`src/rtl/data_memory_ctrl.sv`:
```
// data_memory_ctrl
//   Parametrised data memory for the NanoRisc datapath. After reset an
//   initialisation sweep writes the boot constants (or all zeros), one word
//   per clock. After the sweep the block serves one read and/or one write per
//   clock with write-first forwarding, a read-valid strobe and an
//   out-of-range address flag.
//
//   Handshake: a request is accepted on a rising edge when ready is high and
//   MemRead and/or MemWrite is high. There is no back-pressure once ready is
//   up. The results of an accepted request appear one cycle later:
//     - dataOut / dataValid for a read;
//     - addrError for any request whose address is outside the memory.
//
// Ports
//   clock      system clock, rising edge
//   resetn     asynchronous active-low reset
//   address    word address for the read and/or write
//   writeData  write data
//   MemRead    read request
//   MemWrite   write request
//   dataOut    registered read data, held until the next accepted read
//   dataValid  one-cycle pulse, dataOut updated on the preceding edge
//   ready      high once the init sweep has finished (state IDLE)
//   addrError  one-cycle pulse, an accepted request had address >= DEPTH
module data_memory_ctrl #(
  parameter int DATA_WIDTH = 8,
  parameter int ADDR_WIDTH = 4,
  parameter int DEPTH      = 16,
  parameter int PRELOAD    = 1
) (
  input  logic                  clock,
  input  logic                  resetn,
  input  logic [ADDR_WIDTH-1:0] address,
  input  logic [DATA_WIDTH-1:0] writeData,
  input  logic                  MemRead,
  input  logic                  MemWrite,
  output logic [DATA_WIDTH-1:0] dataOut,
  output logic                  dataValid,
  output logic                  ready,
  output logic                  addrError
);

  typedef enum logic {
    INIT = 1'b0,
    IDLE = 1'b1
  } state_t;

  // One bit wider than the address so the sweep counter cannot wrap when
  // DEPTH fills the whole address space.
  localparam logic [ADDR_WIDTH:0] LAST_ADDR = (ADDR_WIDTH+1)'(DEPTH - 1);
  localparam logic [ADDR_WIDTH:0] DEPTH_W   = (ADDR_WIDTH+1)'(DEPTH);
  localparam logic [ADDR_WIDTH:0] ONE_W     = (ADDR_WIDTH+1)'(1);

  state_t                  state_q, state_d;
  logic [ADDR_WIDTH:0]     clr_addr_q, clr_addr_d;
  logic                    init_wr;
  logic                    rd_acc, wr_acc, in_range;
  logic [DATA_WIDTH-1:0]   mem [DEPTH];

  // Boot constant for a given word; values wider than DATA_WIDTH truncate.
  function automatic logic [DATA_WIDTH-1:0] init_value(input logic [ADDR_WIDTH:0] a);
    logic [31:0] v;
    v = 32'd0;
    if (PRELOAD != 0) begin
      if (a == (ADDR_WIDTH+1)'(0))      v = 32'd1;
      else if (a == (ADDR_WIDTH+1)'(1)) v = 32'd15;
      else if (a == (ADDR_WIDTH+1)'(2)) v = 32'd5;
    end
    return DATA_WIDTH'(v);
  endfunction

  assign in_range = {1'b0, address} < DEPTH_W;
  assign ready    = (state_q == IDLE);
  assign rd_acc   = ready && MemRead;
  assign wr_acc   = ready && MemWrite;

  // Next-state logic; the sweep counter only advances while in INIT.
  always_comb begin
    state_d    = state_q;
    clr_addr_d = clr_addr_q;
    init_wr    = 1'b0;
    case (state_q)
      INIT: begin
        init_wr    = 1'b1;
        clr_addr_d = clr_addr_q + ONE_W;
        if (clr_addr_q == LAST_ADDR) state_d = IDLE;
      end
      IDLE: begin
        state_d = IDLE;
      end
      default: state_d = INIT;
    endcase
  end

  always_ff @(posedge clock or negedge resetn) begin
    if (!resetn) begin
      state_q    <= INIT;
      clr_addr_q <= '0;
    end else begin
      state_q    <= state_d;
      clr_addr_q <= clr_addr_d;
    end
  end

  // Storage carries no reset; the sweep defines its contents.
  always_ff @(posedge clock) begin
    if (init_wr) begin
      mem[clr_addr_q[ADDR_WIDTH-1:0]] <= init_value(clr_addr_q);
    end else if (wr_acc && in_range) begin
      mem[address] <= writeData;
    end
  end

  // Read port. A simultaneous write to the same word forwards writeData
  // (write-first); an out-of-range read returns zero.
  always_ff @(posedge clock or negedge resetn) begin
    if (!resetn) begin
      dataOut   <= '0;
      dataValid <= 1'b0;
      addrError <= 1'b0;
    end else begin
      dataValid <= rd_acc;
      addrError <= (rd_acc || wr_acc) && !in_range;
      if (rd_acc) begin
        if (!in_range)   dataOut <= '0;
        else if (wr_acc) dataOut <= writeData;
        else             dataOut <= mem[address];
      end
    end
  end

endmodule

```
`config.mk`:
```
export PLATFORM = ihp-sg13g2
export DESIGN_NAME = data_memory_ctrl
export DESIGN_NICKNAME = d
export VERILOG_FILES = /design/src/rtl/data_memory_ctrl.sv
export SDC_FILE = /design/constraint.sdc
export NUM_CORES = 1
export LEC_CHECK = 0
export BUFFER_PORTS_ARGS = -buffer_cell sg13g2_buf_4
export CORE_UTILIZATION = 30
export CTS_CLUSTER_SIZE = 6
export DETAILED_ROUTE_END_ITERATION = 10
export GPL_TIMING_DRIVEN = 0
export PLACE_DENSITY_LB_ADDON = 0.05
export SETUP_SLACK_MARGIN = 0.15
export SYNTH_ARGS = -nofsm -noshare
export SYNTH_HDL_FRONTEND = slang
export SYNTH_SLANG_ARGS = --single-unit
```
`constraint.sdc`:
```
create_clock -name clock -period 1 [get_ports clock]
set_input_delay 0.1 -clock clock [delete_from_list [all_inputs] [get_ports clock]]
set_output_delay 0.1 -clock clock [all_outputs]
set_load 0.01 [all_outputs]
```
Word-level counts from Yosys, hierarchy flattened:

Memory sizes are Yosys's and may differ from the RTL's. A register that Yosys moved wholly into a read port is not among the register bits.
Cells that the tools add are included.

* register bits after elaboration: 7
* bits in latches: 0
* RAM bits: 128
* bits in read-only memories: 0
* bits of input ports: 16
* output and inout port bits: 11
* logic and storage cells: 27
* memories: 1

* add/subtract/negate cells: 1
* $mul: 0
* divide/modulo/power cells: 0
* $lt $le $gt $ge: 0
* eq/ne operators: 3
* shift-type cells: 0
* multiplexer cells: 13
* bitwise gates (word level): 1
* reduce and logical (&&, ||, !) cells: 5

Memory list
* mem: depth 16, bits a word 8, read ports 1, clocked after Yosys merged registers in 1, wr ports 1, line 58 `logic [DATA_WIDTH-1:0] mem [DEPTH];`

Operators by type and width (number)
* $mux 8: 2
* $mux 4: 3
* $reduce_or 8->1: 1
* $mux 1: 6
* $add 5x1->5 const B: 1
* $eq 5x1->1 const B: 1
* $eq 5x2->1 const B: 1
* $eq 5x4->1 const B: 1
* $logic_not 5->1: 1
* $mux 3: 1
* $logic_and 1x1->1: 2
* $pmux 1 s2: 1
* $logic_not 1->1: 1
* $not 1->1: 1

Longest topological paths before layout:

Gate-level depths: netlist (run 1).

* word-level depth: 6
* mapped depth: 8
* mapped depth without buffers: 5

Worst setup path before layout (run 1):

Ideal clock, no wire load.

* path type: reg2reg
* from: register state_q (netlist: ready)
* to: memory mem[0][2]
* data arrival time: 1.009 ns
* data required time: 0.882 ns
* slack: -0.127 ns
* cell stages (with the launch flop): 9
* buffers on the path: 4
* cell sequence: dfrbpq_1 and2_2 buf_8 or3_1 buf_4 o21ai_1 buf_8 buf_16 mux2_1

* word-level cells in the longest chain between the ends: 6

RTL lines
* from (decl): line 54 `state_t state_q, state_d;`
* from (signal assigned): line 100 `state_q <= state_d;`
* $logic_and 1x1->1: line 75 `assign wr_acc = ready && MemWrite;`
* $mux 1: line 109 `end else if (wr_acc && in_range) begin`
* $mux 1: line 107 `if (init_wr) begin`
* $mux 1 (not written as such): line 110 `mem[address] <= writeData;`
* $reduce_or 8->1 (no line)
* $mux 8 (no line) (tied with other cells)
* to (decl): line 58

Several ways; a longest one is shown, not always the timed one.

Worst setup path in the final report (run 1):

* from: register state_q (netlist: ready)
* to: memory mem[4][1]

Same word-level chain as after synthesis.

==> flow_metrics.tcl, run 1 <==
set metrics [dict create \
    synth-main-ff-cell "dfrbpq_1" \
    intPower_mw 14.3 \
    die_y_um 241 \
    drive_gt1_frac 0.257 \
    wl_metal3_mm 14.1 \
    synth.area.top_cells "dfrbpq_1 55%, mux2_1 20%, mux4_1 10%, buf_8 2.8%, buf_4 2.0%" \
    skew_ns 0.00422 \
    use_metal2 0.161 \
    cp-end-kind "register" \
    timing.final.crit_share 1.28 \
    die_x_um 241 \
    portBuffers 21 \
    post-synth-top-area-cell "dfrbpq_1" \
    gp_congestion 0.436 \
    fmax_mhz 781 \
    avgViaCountPerCell 5.80 \
    ant_nets 0 \
    cpMaxStageDelayCell "dfrbpq_2" \
    yosys-top-cells-count "143 x dfrbpq_1, 142 x mux2_1, 34 x mux4_1" \
    grt_pass1_vias 5038 \
    taps 0 \
    yosysSeqAreaShare 0.549 \
    status "finished, violations left" \
    syn_avg_cell_area_sq_um 26.6 \
    clock_path_buffers 3 \
    drt-total-wl_mm 29.8 \
    cp.arrival_ns 1.53 \
    finalNetCount 769 \
    power_switching_mw 2.90 \
    clock_tree.root_cell "buf_8" \
    cpMostUsedCell "buf_8" \
    tritoncts "done" \
    row_count 54 \
    finalSetupViolCount 137 \
    grt.metal3_usage 0.121 \
    wl_metal4_um 322 \
    drt_iter0_markers 159 \
    critPathRequiredTime_ns 1.25 \
    fin_area_sq_um 17400 \
    startpoint_type "register" \
    finalCriticalPeriod_ns 1.28 \
    synth.distinct_cells 33 \
    ys_seq_elements 143 \
    synth_most_common_cell "dfrbpq_1" \
    fin_ws_ns -0.280 \
    slew_headroom 0.805 \
    synth_warnings 1 \
    seq_power_share 0.511 \
    htreeDepth 5 \
    detail_route.drc_violations 0 \
    grt_setup_unrepaired "true" \
    whs_ns 0.0257 \
    cp_max_fo 8 \
    max_cap_viol_count 0 \
    grt_pass1_wl_mm 42.8 \
    p_sw_frac 0.169 \
    syn_inst 479 \
    violations "fanout limit, setup timing" \
    dieArea_sq_um 58200 \
    drv_fanout 1 \
    antenna_found_initial 0 \
    fill_cells 2463 \
    netlist_area_sq_um 12800 \
    path_clk_slew_ns 0.03 \
    grt_usage 0.0700 \
    netlist.area_leader.share 0.549 \
    metal2_length_mm 15.4 \
    worst_slew_pin_slew_ns 0.489 \
    path_cells "and2_2 > buf_8 > or3_1 > buf_8 > buf_4 > o21ai_1 > buf_4 > buf_8 > buf_16 > mux2_1" \
    hp-class "in -> reg" \
    comb_power_share 0.084 \
    start_util 0.304 \
    via_count 4447 \
    final_util 0.416 \
    power_density_nw_per_um2 985 \
    p_leak_nw 1690 \
    numClockSinks 143 \
    vdd_drop_max_mv 10.5 \
    p_clk_frac 0.406 \
    grtUsagemetal4 0.000752 \
    drv_slew 0 \
    busiest_layer "Metal2" \
    setup_tns_ns -28.17 \
    overflow 0 \
    dpl_cell_area_sq_um 14300 \
    grt_max_degree 17 \
    clk_latency_ns 0.37 \
    wl_per_cell_um 38.9 \
    critPathKind "reg -> reg" \
    syn_to_final_growth_pct 36.7 \
    dr.pass1.iters 4 \
    num_antenna_cells 0 \
    final_hold_viol_count 0 \
    hpwl_mm 19.9 \
    io_pins 27 \
    core_sq_um 41900 \
    cts_buffers 49 \
    slowest_delay_ns 0.20 \
]
-- per-layer routing --
metal   part of all wire  up-vias
Metal1                 -     2326
Metal2              0.52     2073
Metal3              0.47       48
Metal4             0.011        0
Metal5                 0        -
-- state kept, by name, indices dropped and copies added, names as in the netlist --
name,count
mem,128
dataValid,1
dataOut,8
ready,1
clr_addr_q,5
-- power groups by stage --
stage                     combinational [mW]  sequential, mW  clock (mW)
after global routing                    1.54            8.82        7.31
after detailed placement                1.24            8.83           0
after CTS                               1.39            8.77        7.01
after floorplan                        0.920            8.75           0
final                                   1.43            8.77        6.97
after global placement                  1.21            8.82           0
-- cell families (layout without fill, tap and decap cells) --
logic type,after synthesis,count (layout),synth area share
muxes,176,176,0.304
DFF,143,143,0.549
and+or+nand+nor,72,72,0.0508
buffers and inverters,57,218,0.0682
AOI/OAI and AO/OA,23,23,0.0201
xor gates and xnor gates,6,6,0.00683
other,2,129,0.00114
-- cell usage in the layout (no fill, tap or decap), types with 2 or more instances in the layout --
master / instances
mux2_1: 138
buf_16: 34
buf_1: 38
a21oi_1: 2
inv_1: 17
nor3_2: 2
nand2b_1: 6
nor2_2: 14
nand2_1: 11
mux2_2: 4
nand3_1: 4
or2_1: 5
buf_8: 87
xnor2_1: 5
o21ai_1: 9
buf_2: 9
a22oi_1: 4
dfrbpq_1: 140
a21o_1: 2
nor2b_2: 3
nor2_1: 2
and2_1: 7
tiehi: 128
and3_1: 5
nand2_2: 8
mux4_1: 34
dlygate4sd3_1: 2
dfrbpq_2: 3
buf_4: 29
a221oi_1: 6
-- worst max-delay path, delay by kind of cell (launching register included) --
family	cells	cell delay [ns]
compound gates	1	0.09
buf+inv	6	0.53
flops	1	0.20
mux	1	0.09
simple gates	2	0.27
-- per-stage QoR --
stage | power, mW | instances | setup WS [ns]
after floorplan | 9.67 | 606 | -0.0823
after global placement | 10.0 | 627 | -0.288
after detailed placement | 10.1 | 650 | -0.639
after CTS | 17.2 | 760 | -0.281
after global routing | 17.7 | 767 | -0.338
final | 17.2 | 767 | -0.280
-- path summary, 6_finish.rpt --
check                                   start            end  slack (ns)  cells past startpoint
worst max-delay path                    ready      mem[4][1]       -0.28                     10
worst min-delay path             writeData[2]     dataOut[2]        0.03                      4
worst max register to register          ready      mem[4][1]       -0.28                     10
worst min register to register  clr_addr_q[4]  clr_addr_q[4]        0.30                      1
max in group asynchronous              resetn  clr_addr_q[2]        0.42                      3
min in group asynchronous              resetn     dataOut[7]        0.26                      2
-- timing repair --
action / CTS / global route
pin swaps: 27 / 17
gates resized for setup: 110 / 33
endpoints found under the hold margin: 2 / 0
endpoints found under the setup margin: 139 / 142
hold buffers: 2 / 0
setup buffers: 43 / 7
gates cloned: 0 / 0
-- final cells by class --
cell class,instances,area (sq um),share of cell area
Buffer,53,1280,0.0735
Clock buffer,50,1510,0.0867
Clock inverter,15,81.6,0.00468
Inverter,4,52.6,0.00302
Multi-Input combinational cell,277,4950,0.284
Sequential cell,143,7010,0.402
Tie cell,129,936,0.0537
Timing Repair Buffer,96,1610,0.0925
No activity file was read; power rests on OpenSTA's default activity.
==> inputs of run 2 (changes only) <==
- CELL_PAD_IN_SITES_DETAIL_PLACEMENT: unset -> 1
- CELL_PAD_IN_SITES_GLOBAL_PLACEMENT: unset -> 2
==> flow_metrics.tcl, run 2 (same netlist as run 1, synthesis figures left out) <==
set metrics [dict create \
    status "finished, violations left" \
    violations "fanout limit, setup timing" \
    comb_power_share 0.080 \
    drv_fanout 1 \
    grt_usage 0.0714 \
    final_hold_viol_count 0 \
    start_util 0.304 \
    avgViaCountPerCell 5.85 \
    row_count 54 \
    worst_slew_pin_slew_ns 0.511 \
    ff2ff_setup_slack_ns -0.39 \
    startpoint_type "register" \
    max_cap_viol_count 0 \
    io_pins 27 \
    most-common-layout-cells "138 x mux2_1, 138 x dfrbpq_1, 128 x tiehi" \
    wl_per_cell_um 40.3 \
    slew_headroom 0.796 \
    seq_power_share 0.515 \
    htreeDepth 5 \
    clk_latency_ns 0.37 \
    metal2_length_mm 16.1 \
    drive_gt1_frac 0.251 \
    top_layer_used "Metal4" \
    post-place-ws_ns -0.692 \
    tritoncts "done" \
    dieArea_sq_um 58200 \
    finalSetupViolCount 137 \
    num_antenna_cells 0 \
    worst_r2r_endpoint "mem[4][1]" \
    cpMostUsedCell "buf_8" \
    reg2regPathDepth 9 \
    drv_slew 0 \
    cts_buffers 49 \
    cp.arrival_ns 1.64 \
    critPathLaunch "clr_addr_q[2]" \
    taps 0 \
    grt_pass1_vias 5070 \
    power_switching_mw 2.85 \
    fmax_mhz 720 \
    power_density_nw_per_um2 998 \
    wl_metal4_um 424 \
    grt_pass1_wl_mm 43.7 \
    gp_congestion 0.436 \
    slowest_delay_ns 0.23 \
    skew_ns 0.00372 \
    hpwl_mm 20.7 \
    numClockSinks 143 \
    portBuffers 21 \
    via_count 4426 \
    cpMaxStageDelayCell "o21ai_1" \
    die_x_um 241 \
    r2r_start "clr_addr_q[2]" \
    antenna_found_initial 0 \
    path_clk_slew_ns 0.03 \
    detail_route.drc_violations 0 \
    regMostFlops "mem" \
    die_y_um 241 \
    p_sw_frac 0.167 \
    drt_iter0_markers 147 \
    p_clk_frac 0.405 \
    dr.pass1.iters 4 \
    syn_to_final_growth_pct 34.0 \
    clock_path_buffers 3 \
    intPower_mw 14.2 \
    endpoint "mem[4][1]" \
    core_sq_um 41900 \
    clock_tree.root_cell "buf_8" \
    wl_metal3_mm 14.0 \
    drt-total-wl_mm 30.4 \
    path_cells "buf_8 > or2_1 > or3_1 > buf_8 > o21ai_1 > buf_4 > buf_8 > buf_16 > mux2_1" \
    finalNetCount 759 \
    fill_cells 2636 \
    power_mw 17.0 \
    finalCriticalPeriod_ns 1.39 \
    hp-class "in -> reg" \
    grt_setup_unrepaired "true" \
    biggestRegsByFlops "mem (128), dataOut (8), clr_addr_q (5)" \
    overflow 0 \
    timing.final.crit_share 1.39 \
    p_leak_nw 1650 \
    grt_max_degree 17 \
    cp-end-kind "register" \
    largest_reg_flops 128 \
    critPathRequiredTime_ns 1.25 \
    vdd_drop_max_mv 9.18 \
    final_util 0.407 \
    fin_ws_ns -0.389 \
    ant_nets 0 \
    critPathKind "reg -> reg" \
    cp_max_fo 8 \
]
==> run 2: how the worst min path moves through the flow <==
stage	start	end	slack, ns	depth (start not counted)
2_1_floorplan	resetn	clr_addr_q[0]	0.20	0
3_3_place_gp	clr_addr_q[4]	clr_addr_q[4]	0.30	1
3_5_place_dp	clr_addr_q[4]	clr_addr_q[4]	0.30	1
4_1_cts	writeData[1]	dataOut[1]	0.01	4
5_1_grt	writeData[1]	dataOut[1]	0.03	4
6_report	writeData[1]	dataOut[1]	0.03	4
==> run 2: power by group through the flow <==
| stage | clock (mW) | combinational (mW) | sequential, mW |
|---|---|---|---|
| 3_5_place_dp | 0 | 1.25 | 8.83 |
| 5_1_grt | 7.30 | 1.49 | 8.81 |
| 6_report | 6.91 | 1.37 | 8.77 |
| 4_1_cts | 7.00 | 1.36 | 8.77 |
| 3_3_place_gp | 0 | 1.21 | 8.81 |
| 2_1_floorplan | 0 | 0.920 | 8.75 |
==> run 2: timing repair <==
item,4_1_cts,5_1_grt
setup endpoints to repair,140,143
hold endpoints to repair,1,0
hold buffers,1,0
gates cloned,0,0
gates resized for setup,104,23
pin swaps,24,17
setup buffers,31,10
==> run 2: critical path: cells and delay by family (launching register included) <==
kind | cells | cell delay [ns]
muxes | 1 | 0.09
AOI/OAI and AO/OA | 1 | 0.23
and+or+nand+nor | 2 | 0.28
buffers and inverters | 5 | 0.50
DFF | 1 | 0.18
==> run 2: per-layer routing <==
layer	global-route usage	vias to the layer above
Metal1	-	2293
Metal5	0	-
Metal2	0.170	2112
Metal4	0.00323	0
Metal3	0.117	21
==> run 2: area by class of cell <==
type,instances,area [sq um],share of cell area
sequential,143,7010,0.411
timing repair buffer,86,1350,0.0791
clock inverter,15,81.6,0.00478
inverter,4,29.0,0.00170
clock buffer,49,1500,0.0881
buffer,53,1230,0.0718
multi-input combinational,277,4940,0.289
tie,129,936,0.0548
==> run 2: stage by stage <==
stage | hold WS (ns) | TNS [ns] | std cells | cell area [sq um]
2_1_floorplan | 0.197 | -4.01 | 606 | 13800
4_1_cts | 0.0113 | -40.25 | 746 | 16800
3_5_place_dp | 0.303 | -67.01 | 650 | 14300
6_report | 0.0342 | -41.56 | 756 | 17100
5_1_grt | 0.0257 | -51.51 | 756 | 17100
3_3_place_gp | 0.299 | -33.31 | 627 | 14200
==> inputs of run 3 (changes only) <==
- REMOVE_ABC_BUFFERS: unset -> 1
==> flow_metrics.tcl, run 3 (same netlist as run 1, synthesis figures left out) <==
set metrics [dict create \
    status "finished, violations left" \
    violations "fanout limit, setup timing" \
    taps 0 \
    power_switching_mw 2.80 \
    final_util 0.399 \
    power_density_nw_per_um2 1010 \
    whs_ns 0.00895 \
    timing.final.crit_share 1.33 \
    worst_slew_pin_slew_ns 0.356 \
    slew_headroom 0.858 \
    grt_setup_unrepaired "true" \
    drt-total-wl_mm 29.8 \
    p_sw_frac 0.165 \
    syn_to_final_growth_pct 31.1 \
    grt_max_degree 17 \
    drv_slew 0 \
    antenna_found_initial 0 \
    num_antenna_cells 0 \
    finalNetCount 758 \
    cts_buffers 49 \
    finalSetupViolCount 138 \
    drive_gt1_frac 0.252 \
    via_count 4413 \
    tritoncts "done" \
    fin_ws_ns -0.328 \
    critPathTopFamily "buffers and inverters" \
    avgViaCountPerCell 5.85 \
    post-place-ws_ns -1.57 \
    die_y_um 241 \
    dp.cells 621 \
    regMostFlops "mem" \
    grt_usage 0.0696 \
    cpMaxStageDelayCell "dfrbpq_2" \
    biggestRegsByFlops "mem (128), dataOut (8), clr_addr_q (5)" \
    seq_power_share 0.519 \
    htreeDepth 5 \
    clock_tree.root_cell "buf_8" \
    overflow 0 \
    grt_pass1_wl_mm 42.6 \
    fmax_mhz 753 \
    largest_reg_flops 128 \
    detail_route.drc_violations 0 \
    dieArea_sq_um 58200 \
    wl_per_cell_um 39.5 \
    path_clk_slew_ns 0.03 \
    portBuffers 25 \
    p_leak_nw 1660 \
    drv_fanout 1 \
    most-common-layout-cells "139 x dfrbpq_1, 138 x mux2_1, 128 x tiehi" \
    final_cells 755 \
    critPathKind "reg -> reg" \
    path_cells "buf_8 > buf_16 > buf_16 > nor2b_2 > a22oi_1 > buf_4 > nor2_2 > buf_8 > mux2_1" \
    skew_ns 0.00610 \
    path_buf_inv 5 \
    max_cap_viol_count 0 \
    ant_nets 0 \
    finalCriticalPeriod_ns 1.33 \
    critPathRequiredTime_ns 1.25 \
    cts_hold_buf 3 \
    vdd_drop_max_mv 21.7 \
    start_util 0.304 \
    drt_iter0_markers 173 \
    grt_pass1_vias 5024 \
    numClockSinks 143 \
    intPower_mw 14.1 \
    dr.pass1.iters 4 \
    cp.arrival_ns 1.58 \
    core_sq_um 41900 \
    startpoint_type "register" \
    clk_latency_ns 0.37 \
    hpwl_mm 19.2 \
    io_pins 27 \
    clock_path_buffers 3 \
    die_x_um 241 \
    final_common_cell "dfrbpq_1" \
    slowest_delay_ns 0.19 \
    hp-class "in -> reg" \
    gp_congestion 0.436 \
    row_count 54 \
    final_hold_viol_count 0 \
    comb_power_share 0.074 \
    p_clk_frac 0.407 \
    cp-end-kind "register" \
    cp_max_fo 6 \
]
run 3: repair_timing:
item                                   in CTS  in global routing
setup buffers                              57                 11
resized for setup                          88                 27
setup endpoints to repair                 145                142
endpoints found under the hold margin       4                  1
pin swaps                                  27                 24
run 3: through the flow:
step	area, sq um	power [mW]	TNS, ns
after floorplan	12800	9.50	-36.00
after global placement	13200	9.90	-123.69
after CTS	16500	17.0	-30.27
after global routing	16700	17.5	-42.47
final	16700	16.9	-35.41
after detailed placement	13500	9.97	-162.58
run 3: routing by layer:
metal | routed length (um) | vias to the layer above | part of all wire | track usage
Metal5 | 0 | - | 0 | 0
Metal4 | 562 | 0 | 0.019 | 0.00399
Metal3 | 12200 | 39 | 0.41 | 0.105
Metal2 | 17100 | 2068 | 0.57 | 0.178
Metal1 | - | 2306 | - | -
run 3: layout make-up:
class / instances / area (sq um)
clock inverter: 15 / 81.6
fill: 2660 / 25200
sequential: 143 / 7010
inverter: 4 / 29.0
multi-input combinational: 277 / 4940
tie: 129 / 936
timing repair buffer: 138 / 2220
clock buffer: 49 / 1500
run 3: worst paths after layout:
check / from / to / slack (ns) / cells after the start
max in group asynchronous: resetn / clr_addr_q[1] / 0.52 / 3
worst max-delay path: ready / mem[9][0] / -0.33 / 9
worst max register to register: ready / mem[9][0] / -0.33 / 9
min in group asynchronous: resetn / dataOut[5] / 0.15 / 2
worst min register to register: clr_addr_q[4] / clr_addr_q[4] / 0.31 / 1
worst min-delay path: MemRead / dataValid / 0.009 / 4
run 3: worst min-delay path, stage by stage:
cell     delay (ns)
buf_4          0.06
nand2_2        0.04
buf_8          0.09
inv_4          0.05
run 3: power by group through the flow:
stage,Clock (mW),Sequential (mW),Combinational [mW]
6_report,6.89,8.77,1.25
3_3_place_gp,0,8.82,1.08
3_5_place_dp,0,8.83,1.14
5_1_grt,7.31,8.81,1.37
4_1_cts,7.00,8.77,1.25
2_1_floorplan,0,8.75,0.752
